The PDK used here is ASAP7 with modified .lib files: the timing, capacitance and power values were changed, while the .lef, .gds and wire RC files are unchanged. All results below are for the modified .lib, and differ from what the original PDK gives.

[config.mk]
export PLATFORM = asap7
export DESIGN_NAME = uart_rx
export DESIGN_NICKNAME = d
export VERILOG_FILES = /design/src/rtl/uart_rx.sv
export SDC_FILE = /design/constraint.sdc
export NUM_CORES = 1
export LEC_CHECK = 0
export BC_NLDM_LIB_FILES = /design/modified/asap7sc7p5t_AO_RVT_FF_nldm_211120.lib /design/modified/asap7sc7p5t_INVBUF_RVT_FF_nldm_220122.lib /design/modified/asap7sc7p5t_OA_RVT_FF_nldm_211120.lib /design/modified/asap7sc7p5t_SIMPLE_RVT_FF_nldm_211120.lib /design/modified/asap7sc7p5t_SEQ_RVT_FF_nldm_220123.lib
export BUFFER_PORTS_ARGS = -buffer_cell BUFx2_ASAP7_75t_R
export CORE_UTILIZATION = 51
export CORNER = BC
export CTS_CLUSTER_DIAMETER = 8
export CTS_CLUSTER_SIZE = 10
export DETAILED_ROUTE_END_ITERATION = 16
export GPL_TIMING_DRIVEN = 0
export PLACE_DENSITY = 0.72
export REMOVE_ABC_BUFFERS = 1
export SETUP_SLACK_MARGIN = 40.0
export SYNTH_ARGS = -nofsm -noshare
export SYNTH_HDL_FRONTEND = slang
export SYNTH_SLANG_ARGS = --single-unit
[constraint.sdc]
# times in ps, capacitances in fF
create_clock -name clk -period 370 [get_ports clk]
set_clock_uncertainty 10 [all_clocks]
set_input_delay 37 -clock clk [delete_from_list [all_inputs] [get_ports clk]]
set_output_delay 37 -clock clk [all_outputs]
set_load 2 [all_outputs]
[src/rtl/uart_rx.sv]
// UART receiver: 8N1 frames (8E1/8O1 when UART_RX_PARITY_EN is defined),
// LSB first, DIV clocks per bit, one-byte holding register with a
// valid/ready handshake toward the command logic.
//
// Optional feature macro: UART_RX_PARITY_EN
//   defined   -> a parity bit follows data bit 7 (11-bit frame), checked
//                against ^data ^ PARITY_ODD
//   undefined -> 10-bit frame, parity_err tied low
//
// state  | meaning
// IDLE   | waiting for a 1->0 fall on the synchronized line
// START  | timing to mid start bit, rejects glitches
// DATA   | sampling data bits 0..7 at mid-bit
// PARITY | sampling the parity bit (feature builds only)
// STOP   | sampling the stop bit, leaves at mid-stop
module uart_rx #(
  parameter int DIV        = 434,
  parameter bit PARITY_ODD = 1'b0
) (
  input  logic       clk,
  input  logic       rst_n,
  input  logic       ena,
  input  logic       rx,
  output logic [7:0] data,
  output logic       valid,
  input  logic       ready,
  output logic       busy,
  output logic       frame_err,
  output logic       overrun,
  output logic       parity_err
);

  localparam int BW = $clog2(DIV);
  localparam logic [BW-1:0] RELOAD = BW'(DIV - 1);
  localparam logic [BW-1:0] HALF   = BW'(DIV / 2 - 1);

  typedef enum logic [2:0] {IDLE, START, DATA, PARITY, STOP} state_t;

  state_t        state, state_nx;
  logic          rx_m, rx_s, rx_d;
  logic [BW-1:0] baud, baud_nx;
  logic [2:0]    idx, idx_nx;
  logic [7:0]    shift, shift_nx;
  logic          pend, pend_nx;
  logic          ferr_nx;
  logic          fall, sample;
`ifdef UART_RX_PARITY_EN
  logic          par, par_nx;
  logic          perr_nx;
`endif

  assign fall   = rx_d & ~rx_s;
  assign sample = (baud == '0);
  assign busy   = (state != IDLE);

  // two-flop synchronizer plus a delayed copy for fall detection
  always_ff @(posedge clk) begin
    if (!rst_n) begin
      rx_m <= 1'b1;
      rx_s <= 1'b1;
      rx_d <= 1'b1;
    end else begin
      rx_m <= rx;
      rx_s <= rx_m;
      rx_d <= rx_s;
    end
  end

  // FSM state and datapath registers
  always_ff @(posedge clk) begin
    if (!rst_n) begin
      state     <= IDLE;
      baud      <= '0;
      idx       <= '0;
      shift     <= '0;
      pend      <= 1'b0;
      frame_err <= 1'b0;
`ifdef UART_RX_PARITY_EN
      par        <= 1'b0;
      parity_err <= 1'b0;
`endif
    end else begin
      state     <= state_nx;
      baud      <= baud_nx;
      idx       <= idx_nx;
      shift     <= shift_nx;
      pend      <= pend_nx;
      frame_err <= ferr_nx;
`ifdef UART_RX_PARITY_EN
      par        <= par_nx;
      parity_err <= perr_nx;
`endif
    end
  end

  // next-state, bit sampling and end-of-frame classification
  always_comb begin
    state_nx = state;
    baud_nx  = baud;
    idx_nx   = idx;
    shift_nx = shift;
    pend_nx  = 1'b0;
    ferr_nx  = 1'b0;
`ifdef UART_RX_PARITY_EN
    par_nx   = par;
    perr_nx  = 1'b0;
`endif
    if (!ena) begin
      state_nx = IDLE;
      baud_nx  = '0;
      idx_nx   = '0;
    end else if (state == IDLE) begin
      if (fall) begin
        baud_nx  = HALF;
        state_nx = START;
      end
    end else begin
      baud_nx = sample ? RELOAD : baud - BW'(1);
      if (sample) begin
        case (state)
          START: begin
            if (rx_s) begin
              state_nx = IDLE;
            end else begin
              state_nx = DATA;
              idx_nx   = '0;
            end
          end
          DATA: begin
            shift_nx[idx] = rx_s;
            idx_nx        = idx + 3'd1;
            if (idx == 3'd7) begin
`ifdef UART_RX_PARITY_EN
              state_nx = PARITY;
`else
              state_nx = STOP;
`endif
            end
          end
`ifdef UART_RX_PARITY_EN
          PARITY: begin
            par_nx   = rx_s;
            state_nx = STOP;
          end
`endif
          STOP: begin
            state_nx = IDLE;
            // framing has priority; only a clean frame reaches the holding register
            if (!rx_s) begin
              ferr_nx = 1'b1;
`ifdef UART_RX_PARITY_EN
            end else if (par != (^shift ^ PARITY_ODD)) begin
              perr_nx = 1'b1;
`endif
            end else begin
              pend_nx = 1'b1;
            end
          end
          default: state_nx = IDLE;
        endcase
      end
    end
  end

`ifndef UART_RX_PARITY_EN
  // PARITY_ODD has no effect without the parity feature
  assign parity_err = 1'b0 & PARITY_ODD;
`endif

  // holding register and handshake; a good byte is offered the cycle after the stop sample
  always_ff @(posedge clk) begin
    if (!rst_n) begin
      data    <= '0;
      valid   <= 1'b0;
      overrun <= 1'b0;
    end else begin
      overrun <= 1'b0;
      if (pend && (!valid || ready)) begin
        data  <= shift;
        valid <= 1'b1;
      end else begin
        if (pend) overrun <= 1'b1;
        if (valid && ready) valid <= 1'b0;
      end
    end
  end

endmodule

[asap7_excerpts/config.mk]
# Excerpt of asap7/config.mk
# The design's config.mk overrides what is set with ?=.
export DONT_USE_CELLS          = *x1p*_ASAP7* *xp*_ASAP7*
export DONT_USE_CELLS          += SDF* ICG*
export IO_PLACER_H             ?= M4
export IO_PLACER_V             ?= M5
export PLACE_DENSITY ?= 0.60
export MIN_ROUTING_LAYER       ?= M2
export MIN_CLK_ROUTING_LAYER   ?= M4
export MAX_ROUTING_LAYER       ?= M7
[asap7_excerpts/tech.lef]
# Excerpt of asap7/lef/asap7_tech_1x_201209.lef
LAYER M2
  TYPE ROUTING ;
  DIRECTION HORIZONTAL ;
  WIDTH 0.018 ;
  PITCH 0.045 0.036 ;
END M2
LAYER M3
  TYPE ROUTING ;
  DIRECTION VERTICAL ;
  PITCH 0.036 ;
  WIDTH 0.018 ;
END M3
LAYER M4
  TYPE ROUTING ;
  DIRECTION HORIZONTAL ;
  PITCH 0.048 ;
  WIDTH 0.024 ;
END M4
LAYER M5
  TYPE ROUTING ;
  DIRECTION VERTICAL ;
  PITCH 0.048 ;
  WIDTH 0.024 ;
END M5
LAYER M6
  TYPE ROUTING ;
  DIRECTION HORIZONTAL ;
  PITCH 0.064 ;
  WIDTH 0.032 ;
END M6
LAYER M7
  TYPE ROUTING ;
  DIRECTION VERTICAL ;
  PITCH 0.064 ;
  WIDTH 0.032 ;
  TYPE ROUTING ;
  DIRECTION VERTICAL ;
END M7
# Excerpt of asap7/lef/asap7sc7p5t_28_R_1x_220121a.lef
SITE asap7sc7p5t
  CLASS CORE ;
  SIZE 0.054 BY 0.270 ;
END asap7sc7p5t
[asap7_excerpts/setRC.tcl]
# Excerpt of asap7/setRC.tcl
# kohm/um and fF/um, for estimates until the routed wires are extracted.
set_layer_rc -layer M2 -resistance 4.62311E-02 -capacitance 1.84542E-01
set_layer_rc -layer M3 -resistance 3.63251E-02 -capacitance 1.53955E-01
set_layer_rc -layer M4 -resistance 2.03083E-02 -capacitance 1.89434E-01
set_layer_rc -layer M5 -resistance 1.93005E-02 -capacitance 1.71593E-01
set_layer_rc -layer M6 -resistance 1.18619E-02 -capacitance 1.76146E-01
set_layer_rc -layer M7 -resistance 1.25311E-02 -capacitance 1.47030E-01
set_wire_rc -signal -resistance 3.23151E-02 -capacitance 1.73323E-01
set_wire_rc -clock -resistance 5.13971E-02 -capacitance 1.44549E-01
[asap7_excerpts/modified/cells.lib]
/* modified .lib (not the original values) */
/* Excerpt of the modified library that the flow read. It holds, for a selection of cell families,
   the type with the most instances after synthesis of the first run. Some cells of the worst setup
   path after layout of the first run are included. Some of that path's arcs have their delay table,
   with only the index points near the path's slews and loads. The other tables are samples, cut to
   their first index points. All files have the units and conditions of the first. Everything else
   is left out. */
/* /design/modified/asap7sc7p5t_AO_RVT_FF_nldm_211120.lib (modified) */
library (asap7sc7p5t_AO_RVT_FF_nldm_211120) {
  delay_model : table_lookup;
  capacitive_load_unit (1,ff);
  leakage_power_unit : "1pW";
  time_unit : "1ps";
  voltage_unit : "1V";
  input_threshold_pct_fall : 50;
  input_threshold_pct_rise : 50;
  nom_voltage : 0.77;
  output_threshold_pct_fall : 50;
  output_threshold_pct_rise : 50;
  slew_lower_threshold_pct_fall : 10;
  slew_lower_threshold_pct_rise : 10;
  slew_upper_threshold_pct_fall : 90;
  slew_upper_threshold_pct_rise : 90;
  lu_table_template (delay_template_7x7_x1) {
    variable_1 : input_net_transition;
    variable_2 : total_output_net_capacitance;
  }
  cell (AO21x1_ASAP7_75t_R) {
    area : 0.08748;
    leakage_power () {
      value : 106.62;
    }
    pin (Y) {
      direction : output;
      function : "(A1 * A2) + (B)";
      max_capacitance : 46.08;
      timing () {
        related_pin : "A1";
        timing_sense : positive_unate;
        timing_type : combinational;
        cell_rise (delay_template_7x7_x1) {
          index_1 ("5, 10");
          index_2 ("0.72, 1.44, 2.88");
          values ( \
            "9.10607, 10.7859, 13.7949", \
            "9.75446, 11.4371, 14.442" \
          );
        }
      }
    }
    pin (A1) {
      direction : input;
      capacitance : 0.663409;
    }
    pin (A2) {
      direction : input;
      capacitance : 0.678565;
    }
    pin (B) {
      direction : input;
      capacitance : 0.678875;
    }
  }
}
/* /design/modified/asap7sc7p5t_INVBUF_RVT_FF_nldm_220122.lib (modified) */
library (asap7sc7p5t_INVBUF_RVT_FF_nldm_211120) {
  lu_table_template (delay_template_7x7_x1) {
    variable_1 : input_net_transition;
    variable_2 : total_output_net_capacitance;
  }
  power_lut_template (power_template_7x7_x1) {
    variable_1 : input_transition_time;
    variable_2 : total_output_net_capacitance;
  }
  cell (BUFx2_ASAP7_75t_R) {
    area : 0.0729;
    leakage_power () {
      value : 108.723;
    }
    pin (Y) {
      direction : output;
      function : "A";
      max_capacitance : 92.16;
      timing () {
        related_pin : "A";
        timing_sense : positive_unate;
        timing_type : combinational;
        cell_fall (delay_template_7x7_x1) {
          index_1 ("20, 40");
          index_2 ("1.44, 2.88");
          values ( \
            "15.9796, 17.9339", \
            "20.1635, 22.2317" \
          );
        }
      }
    }
    pin (A) {
      direction : input;
      capacitance : 0.773236;
    }
  }
  cell (INVx1_ASAP7_75t_R) {
    area : 0.04374;
    leakage_power () {
      value : 43.0534;
    }
    pin (Y) {
      direction : output;
      function : "!A";
      max_capacitance : 46.08;
      internal_power () {
        related_pin : "A";
        rise_power (power_template_7x7_x1) {
          index_1 ("5, 10, 20");
          index_2 ("0.72, 1.44");
          values ( \
            "0.132697, 0.136666", \
            "0.127764, 0.130153", \
            "0.129487, 0.130421" \
          );
        }
      }
    }
    pin (A) {
      direction : input;
      capacitance : 0.943528;
    }
  }
  cell (INVx2_ASAP7_75t_R) {
    area : 0.05832;
    pin (Y) {
      direction : output;
      function : "!A";
      max_capacitance : 92.16;
      timing () {
        related_pin : "A";
        timing_sense : negative_unate;
        timing_type : combinational;
        cell_fall (delay_template_7x7_x1) {
          index_1 ("10, 20");
          index_2 ("11.52, 23.04");
          values ( \
            "16.8205, 29.3197", \
            "19.7497, 32.3008" \
          );
        }
      }
    }
    pin (A) {
      direction : input;
      capacitance : 1.82222;
    }
  }
}
/* /design/modified/asap7sc7p5t_OA_RVT_FF_nldm_211120.lib (modified) */
library (asap7sc7p5t_OA_RVT_FF_nldm_211120) {
  lu_table_template (delay_template_7x7_x1) {
    variable_1 : input_net_transition;
    variable_2 : total_output_net_capacitance;
  }
  power_lut_template (power_template_7x7_x1) {
    variable_1 : input_transition_time;
    variable_2 : total_output_net_capacitance;
  }
  cell (OA211x2_ASAP7_75t_R) {
    area : 0.11664;
    leakage_power () {
      value : 167.002;
    }
    pin (Y) {
      direction : output;
      function : "(A1 * B * C) + (A2 * B * C)";
      max_capacitance : 92.16;
      timing () {
        related_pin : "A1";
        timing_sense : positive_unate;
        timing_type : combinational;
        cell_rise (delay_template_7x7_x1) {
          index_1 ("5, 10, 20");
          index_2 ("1.44, 2.88, 5.76");
          values ( \
            "15.1, 17.3499, 21.0659", \
            "16.2074, 18.3826, 22.1165", \
            "18.3394, 20.5675, 24.2873" \
          );
        }
      }
      internal_power () {
        related_pin : "C";
        when : "(!A1 * A2 * B)";
        rise_power (power_template_7x7_x1) {
          index_1 ("5, 10");
          index_2 ("1.44, 2.88");
          values ( \
            "0.203172, 0.208483", \
            "0.201288, 0.206419" \
          );
        }
      }
    }
    pin (A1) {
      direction : input;
      capacitance : 0.611518;
    }
    pin (A2) {
      direction : input;
      capacitance : 0.644573;
    }
    pin (B) {
      direction : input;
      capacitance : 0.493829;
    }
    pin (C) {
      direction : input;
      capacitance : 0.505405;
    }
  }
}
/* /design/modified/asap7sc7p5t_SIMPLE_RVT_FF_nldm_211120.lib (modified) */
library (asap7sc7p5t_SIMPLE_RVT_FF_nldm_250407) {
  lu_table_template (delay_template_7x7) {
    variable_1 : input_net_transition;
    variable_2 : total_output_net_capacitance;
  }
  cell (AND3x1_ASAP7_75t_R) {
    area : 0.08748;
    cell_leakage_power : 106.396;
    leakage_power () {
      value : 106.396;
    }
    pin (Y) {
      direction : output;
      function : "(A * B * C)";
      max_capacitance : 46.08;
    }
    pin (A) {
      direction : input;
      capacitance : 0.777453;
    }
    pin (B) {
      direction : input;
      capacitance : 0.728812;
    }
    pin (C) {
      direction : input;
      capacitance : 0.768046;
    }
  }
  cell (AND3x2_ASAP7_75t_R) {
    area : 0.10206;
    pin (Y) {
      direction : output;
      function : "(A * B * C)";
      max_capacitance : 92.16;
      timing () {
        related_pin : "A";
        timing_sense : positive_unate;
        timing_type : combinational;
        cell_rise (delay_template_7x7) {
          index_1 ("10, 20, 40, 80");
          index_2 ("2.88, 5.76, 11.52");
          values ( \
            "18.2493, 21.9402, 28.3368", \
            "20.3498, 24.0342, 30.4432", \
            "23.7545, 27.5124, 33.9721", \
            "28.4303, 32.1545, 38.664" \
          );
        }
      }
    }
    pin (A) {
      direction : input;
      capacitance : 0.77841;
    }
    pin (B) {
      direction : input;
      capacitance : 0.728679;
    }
    pin (C) {
      direction : input;
      capacitance : 0.768166;
    }
  }
  cell (NAND2x1_ASAP7_75t_R) {
    area : 0.08748;
    cell_leakage_power : 95.6599;
    leakage_power () {
      value : 95.6599;
    }
    pin (Y) {
      direction : output;
      function : "(!A) + (!B)";
      max_capacitance : 46.08;
      timing () {
        related_pin : "A";
        timing_sense : negative_unate;
        timing_type : combinational;
        cell_rise (delay_template_7x7) {
          index_1 ("5, 10");
          index_2 ("0.72, 1.44, 2.88");
          values ( \
            "5.42846, 6.83004, 9.55451", \
            "6.57579, 7.98574, 10.7288" \
          );
        }
      }
    }
    pin (A) {
      direction : input;
      capacitance : 1.08977;
    }
    pin (B) {
      direction : input;
      capacitance : 1.09136;
    }
  }
  cell (NOR2x1_ASAP7_75t_R) {
    area : 0.08748;
    cell_leakage_power : 78.4427;
    leakage_power () {
      value : 78.4427;
    }
    pin (Y) {
      direction : output;
      function : "(!A * !B)";
      max_capacitance : 46.08;
      timing () {
        related_pin : "A";
        timing_sense : negative_unate;
        timing_type : combinational;
        cell_rise (delay_template_7x7) {
          index_1 ("5, 10");
          index_2 ("0.72, 1.44, 2.88");
          values ( \
            "5.76612, 7.3715, 10.5114", \
            "6.80184, 8.45846, 11.6141" \
          );
        }
      }
    }
    pin (A) {
      direction : input;
      capacitance : 1.19838;
    }
    pin (B) {
      direction : input;
      capacitance : 1.21461;
    }
  }
  cell (OR3x1_ASAP7_75t_R) {
    area : 0.08748;
    cell_leakage_power : 95.3768;
    leakage_power () {
      value : 95.3768;
    }
    pin (Y) {
      direction : output;
      function : "(A) + (B) + (C)";
      max_capacitance : 46.08;
      timing () {
        related_pin : "A";
        timing_sense : positive_unate;
        timing_type : combinational;
        cell_rise (delay_template_7x7) {
          index_1 ("5, 10");
          index_2 ("0.72, 1.44");
          values ( \
            "8.88712, 10.7388", \
            "10.1391, 11.9931" \
          );
        }
      }
    }
    pin (A) {
      direction : input;
      capacitance : 0.660232;
    }
    pin (B) {
      direction : input;
      capacitance : 0.619319;
    }
    pin (C) {
      direction : input;
      capacitance : 0.652731;
    }
  }
  cell (TIELOx1_ASAP7_75t_R) {
    area : 0.04374;
    cell_leakage_power : 1.279;
    leakage_power () {
      value : 1.279;
    }
    pin (L) {
      direction : output;
      function : "0";
    }
  }
  cell (XNOR2x2_ASAP7_75t_R) {
    area : 0.16038;
    cell_leakage_power : 219.198;
    leakage_power () {
      value : 219.198;
    }
    pin (Y) {
      direction : output;
      function : "(A * B) + (!A * !B)";
      max_capacitance : 92.16;
      timing () {
        related_pin : "A";
        timing_sense : non_unate;
        timing_type : combinational;
        cell_rise (delay_template_7x7) {
          index_1 ("5, 10");
          index_2 ("1.44, 2.88");
          values ( \
            "12.0265, 13.3416", \
            "12.6966, 14.0148" \
          );
        }
      }
    }
    pin (A) {
      direction : input;
      capacitance : 1.32033;
    }
    pin (B) {
      direction : input;
      capacitance : 1.23749;
    }
  }
}
/* /design/modified/asap7sc7p5t_SEQ_RVT_FF_nldm_220123.lib (modified) */
library (asap7sc7p5t_SEQ_RVT_FF_nldm_220123) {
  lu_table_template (delay_template_7x7) {
    variable_1 : input_net_transition;
    variable_2 : total_output_net_capacitance;
  }
  power_lut_template (passive_power_template_7x1) {
    variable_1 : input_transition_time;
  }
  cell (DFFHQNx1_ASAP7_75t_R) {
    area : 0.2916;
    leakage_power () {
      value : 253.173;
    }
    pin (QN) {
      direction : output;
      function : "IQN";
      max_capacitance : 46.08;
      timing () {
        related_pin : "CLK";
        timing_sense : non_unate;
        timing_type : rising_edge;
        cell_rise (delay_template_7x7) {
          index_1 ("20, 40");
          index_2 ("2.88, 5.76, 11.52");
          values ( \
            "32.2028, 38.4943, 49.5046", \
            "34.7627, 41.0534, 52.0636" \
          );
        }
      }
    }
    pin (CLK) {
      direction : input;
      capacitance : 0.751694;
      internal_power () {
        when : "(!D * !QN)";
        fall_power (passive_power_template_7x1) {
          index_1 ("5, 10");
          values ( \
            "0.744537, 0.738527" \
          );
        }
      }
    }
    pin (D) {
      direction : input;
      capacitance : 0.894744;
    }
    ff (IQN,IQNN) {
      clocked_on : "CLK";
      next_state : "!D";
    }
  }
}
The following results are with the modified .lib, not the original.
* The excerpt's cells in the synthesized netlist of the first run *
instances and area
  library cell                   count  area of all instances (µm²)
  DFFHQNx1                       38     11.081
  INVx1                          34     1.487
  OA211x2                        23     2.683
  OR3x1                          13     1.137
  AND3x1                         10     0.875
  AO21x1                         10     0.875
  BUFx2                          9      0.656
  NAND2x1                        8      0.700
  NOR2x1                         4      0.350
  INVx2                          3      0.175
  XNOR2x2                        1      0.160
  AND3x2                         1      0.102
  TIELOx1                        1      0.044
  types not in the excerpt (19)  57     6.692
  total                          212    27.017

* Slew, load and delay along the final worst setup path of the first run *
With extracted wires. A load is pins plus wire; the timer also models wire resistance, so a delay can differ from the table's value at that load.

launch
  path kind = flip-flop to output port
  launch clock arrival = 38.5 ps

arcs
  library cell  timing arc  transitions  wire delay to the input (ps)  slew at the input (ps)  load capacitance (fF)  cell delay (ps)
  DFFHQNx1      CLK->QN     rise->rise   0.0                           28.9                    6.85                   41.4
  AND3x2        A->Y        rise->rise   0.7                           34.3                    4.17                   24.3
  INVx2         A->Y        rise->fall   0.4                           14.8                    12.68                  18.7
  BUFx2         A->Y        fall->fall   1.6                           33.9                    2.13                   19.8

end of the path
  arrival = 145.5 ps
  data required time = 323.0 ps
  setup slack = 177.5 ps

The following results are with the modified .lib, not the original.
==> results of run 1 <==
-- through the flow --
stage	hold WS, ps	instances	worst slack (ps)	power [mW]
after floorplan	10.9	200	220	0.192
after global placement	11.3	268	212	0.198
after detailed placement	11.6	268	212	0.198
after CTS	6.77	277	178	0.278
after global routing	5.51	277	171	0.284
final	7.47	277	177	0.276
-- area by class of cell --
cell class,count,area (µm²)
clock buffers,7,0.554
clock inverters,1,0.0583
fillers,288,21.4
inverters,37,1.66
multi-input cells,124,13.2
flip-flops and latches,38,11.1
well taps,52,1.52
tie cells,1,0.0437
repair buffers,17,1.24
-- cells in the final DEF (no fill, tap or decap) --
cell,n
AND2x2,7
AND3x1,10
AND3x2,1
AND4x1,9
AND4x2,3
AND5x1,4
AND5x2,1
AO21x1,10
AOI211x1,2
AOI21x1,2
BUFx2,23
BUFx4f,1
DFFHQNx1,38
INVx1,34
INVx2,4
NAND2x1,8
NAND2x2,1
NAND3x1,1
NOR2x1,4
OA211x2,23
OA21x2,8
OA221x2,1
OA31x2,1
OR2x2,2
OR3x1,13
OR4x1,2
OR4x2,1
OR5x1,9
TIELOx1,1
XNOR2x2,1
-- critical path, cell delays in order (launching register included) --
cell and delay [ps]:
DFFHQNx1 41, AND3x2 24, INVx2 19, BUFx2 20
-- timing repair --
item                                   in CTS  in global routing
endpoints found under the hold margin       1                  0
hold buffers                                1                  0
gates resized for setup                     0                  0
-- layer usage --
| layer | global-route usage | vias to the layer above | wire length [µm] |
|---|---|---|---|
| M7 | 0 | - | 0 |
| M6 | 0 | 0 | 0 |
| M5 | 0.0187 | 0 | 9 |
| M4 | 0.0231 | 13 | 29 |
| M3 | 0.125 | 78 | 208 |
| M2 | 0.140 | 997 | 174 |
| M1 | - | 780 | - |
-- worst max-delay path by stage --
stage | endpoint | cells past startpoint | slack, ps | start
after CTS | busy | 3 | 178 | state[0]
after floorplan | state[2] | 5 | 220 | state[0]
after global routing | busy | 3 | 171 | state[0]
after detailed placement | shift[3] | 5 | 212 | ena
final | busy | 3 | 177 | state[2]
after global placement | shift[6] | 5 | 212 | ena
-- sequential cells by signal, summed over array words and instances, names as in the netlist --
name / count
baud: 9
data: 8
frame_err: 1
idx: 3
overrun: 1
pend: 1
rx_d: 1
rx_m: 1
rx_s: 1
shift: 8
state: 3
valid: 1
-- cell families (layout without fill, tap and decap cells) --
group                     count (synthesis)  in the layout
AOI/OAI and AO/OA                        47             47
DFF                                      38             38
other                                     1              1
and+or+nand+nor                          76             76
xor gates and xnor gates                  1              1
buffers and inverters                    49             62
-- power groups by stage --
stage,logic (mW),clock network [mW],registers (mW)
detailed placement,0.0288,0,0.169
global route,0.0304,0.0905,0.163
floorplan,0.0231,0,0.169
global placement,0.0287,0,0.169
finish,0.0292,0.0841,0.163
CTS,0.0291,0.0859,0.163
==> results.yml, run 1 <==
outcome:
  status: "finished clean"
floorplan:
  die_h_um: 9.28
  start_util: 0.532
  die-area_um2: 86.1
  core-area_um2: 50.8
  die_x_um: 9.28
  core.rowCount: 26
  io_pins: 18
critical_path:
  r2r_start: "state[0]"
  r2r_setup_slack_ps: 212
  reg2reg_depth: 4
  worstPathArrival_ps: 146
  critPathKind: "register to output pin"
  r2r-end: "shift[6]"
  path_max_fanout: 13
  worstSetupEndpointType: "output pin"
  critPathLaunchType: "register"
  required_ps: 323
clock_network:
  cts-root-buf: "BUFx2"
  cts_setup_buffers: 0
  numCtsBuffers: 5
  cts_buffer_depth: 2
  htree_levels: 2
  cts_sinks: 38
  cts_tree: "built"
  clk_pin_slew_ps: 29
  clock_latency_ps: 39
sta:
  setup_viol: 0
  tightest_slew_ps: 63.9
  hold_viol: 0
  drv_slew: 0
  min_period_over_period: 0.520
  min_period_ps: 193
  grt_setup_unrepaired: "no"
  slew_headroom: 0.800
  fmax_mhz: 5190
  fin_setup_tns_ps: 0
power:
  seq_power_share: 0.590
  swShare: 0.327
  switching_power_uw: 90.4
  clkPwrFrac: 0.305
  internal-power_uw: 186
  pwr-share-comb: 0.106
  ir_drop_mv: 2.02
  p_leak_nw: 28.3
  power.density_mw_per_mm2: 9400
yosys:
  synth_ff_type: "DFFHQNx1"
  synth_area_leader_cell: "DFFHQNx1"
  synth-xor-area-share: 0.00594
  synth_cell_types: 32
  ys_ff_latch: 38
  synth_common_cells: "38 x DFFHQNx1, 34 x INVx1, 23 x OA211x2, 13 x OR3x1"
  postSynthAreaPerCell_um2: 0.127
  synth_top_area_share: 0.410
  synthAdderAreaFrac: 0
  yosysMostFrequentCell: "DFFHQNx1"
  synth_area_um2: 27.0
  synth-compound-area-share: 0.200
  synth_comb_area_leader: "simple AND/OR/NAND/NOR gates"
  synth_simple_gate_area_frac: 0.283
  synthCells: 212
  yosys_warnings: 1
  yosysSeqAreaShare: 0.410
  ys_top_cells_by_area: "DFFHQNx1 41%, OA211x2 9.9%, INVx1 5.5%, OR3x1 4.2%, OR5x1 3.9%"
  async_reset_ff_frac: 0
layout:
  drive_above_1_share: 0.347
  post-route-util: 0.578
  nNetsFinal: 229
  area_delta_synth_final_pct: 8.74
  design_area_um2: 29.4
  diodes: 0
hold_path:
  worstHoldStart: "rx"
  hold_path.class: "input pin to register"
  worstHoldPathCells: 4
  min_to: "rx_m"
routing:
  vias: 1868
  routed_wl_um: 422
  wl_per_cell_um: 1.52
  drc: 0
  drt_iter0_drc: 43
  ant_nets: 0
  routed_via_density: 6.74
  firstDrtPassIters: 2
placement:
  post_dp_cell_area_um2: 28.7
  io_buffers: 16
  dp_hpwl_um: 294
  place_congestion: 0.490
global_routing:
  grt_usage: 0.0631
  grt.overflow.total: 0
  grt_max_degree: 24
  grt_pass1_vias: 1728
  grt_pass1_wl_um: 719
flow_run:
  max-cap-violations: 0
(Power assumes the default switching activity.)
==> run 2: changes to the inputs <==
Clock period 370 ps to 200 ps, I/O delays scaled along.
The following results are with the modified .lib, not the original.
==> run 2 against run 1 <==
  * Hold slack worse by 5.5 ps
  * Critical path type is now register to register
  * Global-route usage up 0.27 points
  * Power increased by 87%
==> results.yml, run 2 (same netlist as run 1, synthesis figures left out) <==
outcome:
  status: "finished clean"
floorplan:
  core.rowCount: 26
  die-area_um2: 86.1
  die_h_um: 9.28
  start_util: 0.532
  core-area_um2: 50.8
  io_pins: 18
  die_x_um: 9.28
critical_path:
  crit_chain: "BUFx3, INVx1, AND4x1, AND5x1, OA211x2"
  critPathKind: "register to register"
  required_ps: 221
  crit_buf_inv: 2
  worstSetupEndpointType: "register"
  critical_path.top_delay_family: "simple AND/OR/NAND/NOR gates"
  worstPathArrival_ps: 176
  critPathLaunchType: "register"
  path_max_fanout: 8
  crit_path_max_incr_delay_ps: 33
  crit_slowest_cell: "DFFHQNx2"
routing:
  vias: 1954
  routed_via_density: 6.74
  drc: 0
  firstDrtPassIters: 4
  ant_nets: 0
  wl_per_cell_um: 1.51
  drt_iter0_drc: 35
  routed_wl_um: 437
power:
  p_leak_nw: 30.3
  internal-power_uw: 346
  pwr-share-comb: 0.114
  seq_power_share: 0.583
  swShare: 0.329
  clkPwrFrac: 0.303
  ir_drop_mv: 3.62
  switching_power_uw: 170
  power.total_uw: 516
  power.density_mw_per_mm2: 16900
layout:
  nFillCells: 285
  largest_register_ffs: 9
  final_cell_mix: "35 x DFFHQNx1, 34 x INVx1, 27 x BUFx2"
  area_delta_synth_final_pct: 13.0
  fin_cells: 290
  regMostFlops: "baud"
  drive_above_1_share: 0.395
  final_common_cell: "DFFHQNx1"
  nNetsFinal: 242
  largestRegisters: "baud (9), data (8), shift (8)"
  diodes: 0
global_routing:
  grt_pass1_wl_um: 752
  grt_usage: 0.0658
  grt_max_degree: 24
  grt_pass1_vias: 1783
  grt.overflow.total: 0
sta:
  min_period_ps: 155
  grt_setup_unrepaired: "no"
  tightest_slew_ps: 56.8
  min_period_over_period: 0.774
  fin_setup_tns_ps: 0
  fmax_mhz: 6460
  hold_viol: 0
  whs_ps: 1.97
  drv_slew: 0
  slew_headroom: 0.823
  setup_viol: 0
flow_run:
  max-cap-violations: 0
clock_network:
  cts_buffer_depth: 2
  cts-root-buf: "BUFx2"
  cts_tree: "built"
  cts_sinks: 38
  clk_pin_slew_ps: 31
  htree_levels: 2
  numCtsBuffers: 5
  clock_latency_ps: 39
placement:
  io_buffers: 16
  dp_hpwl_um: 294
  dpl.cell_count: 268
  place_congestion: 0.490
hold_path:
  hold_path.class: "input pin to register"
run 2: worst paths after layout:
kind                            depth (start not counted)  slack (ps)     start       end
worst max-delay path                                    5          45  state[1]  shift[6]
worst min-delay path                                    3           2     rst_n      rx_d
worst max register to register                          5          45  state[1]  shift[6]
worst min register to register                          1          12      rx_m      rx_s
run 2: repair_timing:
action,CTS,global route
setup endpoints to repair,1,1
hold endpoints to repair,4,0
setup buffers,6,3
hold buffers,5,0
gates resized for setup,4,1
gates cloned,0,0
run 2: layout make-up:
type | instances | area [µm²] | area share
Clock buffer | 7 | 0.554 | 0.0181
Clock inverter | 1 | 0.0583 | 0.00191
Inverter | 37 | 1.69 | 0.0554
Multi-Input combinational cell | 124 | 13.2 | 0.433
Sequential cell | 38 | 11.1 | 0.364
Tap cell | 52 | 1.52 | 0.0497
Tie cell | 1 | 0.0437 | 0.00143
Timing Repair Buffer | 30 | 2.32 | 0.0759
run 2: power by group through the flow:
stage	Sequential [mW]	Clock, mW	Combinational, mW
floorplan	0.313	0	0.0427
global placement	0.313	0	0.0532
detailed placement	0.313	0	0.0533
CTS	0.301	0.159	0.0572
global route	0.301	0.168	0.0617
finish	0.301	0.156	0.0589
run 2: routing by layer:
layer,wire length (µm),track usage
M2,173,0.146
M3,216,0.132
M4,37,0.0231
M7,0,0
M5,10,0.0187
M6,0,0
run 2: metrics by stage:
stage          setup WS (ps)  area, µm²   util
5_1_grt                 42.7       30.5  0.601
3_5_place_dp            44.4       28.7  0.565
4_1_cts                 43.4       30.3  0.596
2_1_floorplan           50.5       26.0      -
6_report                45.3       30.5  0.601
3_3_place_gp            43.8       28.7  0.565
run 2: worst register-to-register path, stage delays in order (launching register included):
cell and delay (ps):
DFFHQNx2 33, BUFx3 16, INVx1 14, AND4x1 33, AND5x1 27, OA211x2 15
==> run 3: changes to the inputs <==
Clock period 200 ps to 160 ps, I/O delays scaled along.
The following results are with the modified .lib, not the original.
==> run 3 against run 2 <==
  * Final area is 6.4% higher
  * Global-route usage is 0.49 points higher
  * Core utilization is 3.8 points higher
  * Sequential power is 25% higher
  * Via count is 2.7% higher
  * Critical path type unchanged
  * Critical endpoint unchanged
  * Largest cell class unchanged
==> results.yml, run 3 (same netlist as run 1, synthesis figures left out) <==
outcome:
  status: "finished clean"
floorplan:
  die-area_um2: 86.1
  start_util: 0.532
  core-area_um2: 50.8
  io_pins: 18
  die_x_um: 9.28
  core.rowCount: 26
  die_h_um: 9.28
clock_network:
  cts-root-buf: "BUFx2"
  cts_buffer_depth: 2
  cts_sinks: 38
  numCtsBuffers: 5
  clock_latency_ps: 39
  htree_levels: 2
  clk_pin_slew_ps: 30
  cts_tree: "built"
power:
  power.density_mw_per_mm2: 20400
  ir_drop_mv: 4.95
  p_leak_nw: 34.1
critical_path:
  critPathKind: "register to register"
  worstSetupEndpointType: "register"
  critPathLaunchType: "register"
  worstPathArrival_ps: 176
  path_max_fanout: 8
  startpoint: "state[1]"
  r2r_start: "state[1]"
  required_ps: 186
hold_path:
  hold_path.class: "input pin to register"
  worstHoldStart: "ready"
sta:
  setup_viol: 0
  hold_viol: 0
  whs_ps: 1.47
  min_period_ps: 150
  min_period_over_period: 0.937
  fin_setup_tns_ps: 0
  fmax_mhz: 6670
  tightest_slew_ps: 49.1
  grt_setup_unrepaired: "yes"
  slew_headroom: 0.846
  drv_slew: 0
layout:
  post-route-util: 0.639
  area_delta_synth_final_pct: 20.2
  drive_above_1_share: 0.465
  largestRegisters: "baud (9), data (8), shift (8)"
  diodes: 0
  final_cell_mix: "32 x INVx1, 32 x DFFHQNx1, 29 x BUFx2"
  nNetsFinal: 258
  largest_register_ffs: 9
  regMostFlops: "baud"
  design_area_um2: 32.5
  nFillCells: 283
routing:
  wl_m2_um: 183
  wl_m4_um: 40
  routed_via_density: 6.56
  firstDrtPassIters: 4
  drc: 0
  vias: 2007
  wl_per_cell_um: 1.54
  drt_iter0_drc: 48
  dr_wl_m3_um: 238
  routed_wl_um: 471
  ant_nets: 0
global_routing:
  grt_usage: 0.0707
  grt.overflow.total: 0
  grt_pass1_wl_um: 796
  grt_pass1_vias: 1878
  grt_max_degree: 21
placement:
  io_buffers: 16
  place_congestion: 0.490
  post_dp_cell_area_um2: 28.7
  dp_hpwl_um: 294
flow_run:
  max-cap-violations: 0
==> run 3: cell count changes in the layout (fill, tap and decap cells not counted), moves of 2 or more <==
| cell | change |
|---|---|
| BUFx6f | +3 |
| DFFHQNx2 | +3 |
| BUFx3 | +9 |
| BUFx2 | +2 |
| INVx1 | -2 |
| AND2x4 | +2 |
| NOR2x2 | +2 |
| DFFHQNx1 | -3 |
| NOR2x1 | -2 |
==> run 3: cell type report <==
type,count,area [µm²],share of cell area
multi-input cells,126,13.7,0.422
flip-flops and latches,38,11.2,0.344
repair buffers,44,3.69,0.114
inverters,37,1.75,0.0539
well taps,52,1.52,0.0467
clock buffers,7,0.554,0.0171
clock inverters,1,0.0583,0.00180
tie cells,1,0.0437,0.00135
==> run 3: final timing paths <==
kind,end,slack (ps),cells past startpoint
max,shift[6],10,4
min,overrun,1,4
max reg2reg,shift[6],10,4
min reg2reg,rx_s,12,1
==> run 3: where the power goes <==
part,switching [mW],internal [mW],total (mW)
Combinational,0.0580,0.0344,0.0924
Clock,0.157,0.0385,0.196
Sequential,0.00490,0.371,0.375
==> run 3: what timing repair did <==
action                                  in CTS  in global routing
gates resized for setup                     17                  3
hold buffers                                 8                  0
setup buffers                               19                  1
endpoints found under the hold margin        6                  0
gates cloned                                 2                  0
pin swaps                                   20                  9
endpoints found under the setup margin      30                 30
==> run 3: per-stage QoR <==
step | worst slack (ps) | cells | total power [mW]
after global routing | 8.20 | 306 | 0.681
final | 10.1 | 306 | 0.663
after CTS | 12.6 | 305 | 0.666
after global placement | 3.80 | 268 | 0.458
after floorplan | 10.5 | 200 | 0.444
after detailed placement | 4.41 | 268 | 0.458
==> run 3: critical path, cell delays in order, from the launching register on <==
cell and delay [ps]:
DFFHQNx2 37, BUFx6f 14, OR4x2 33, OR5x1 30
OA211x2 22
==> run 3: routing by layer <==
metal  up-vias  share of wire  GRT usage
M4          12          0.085     0.0246
M6           0              0          0
M2        1068           0.39      0.155
M1         840              -          -
M7           -              0          0
M5           0          0.019     0.0187
M3          87           0.51      0.144
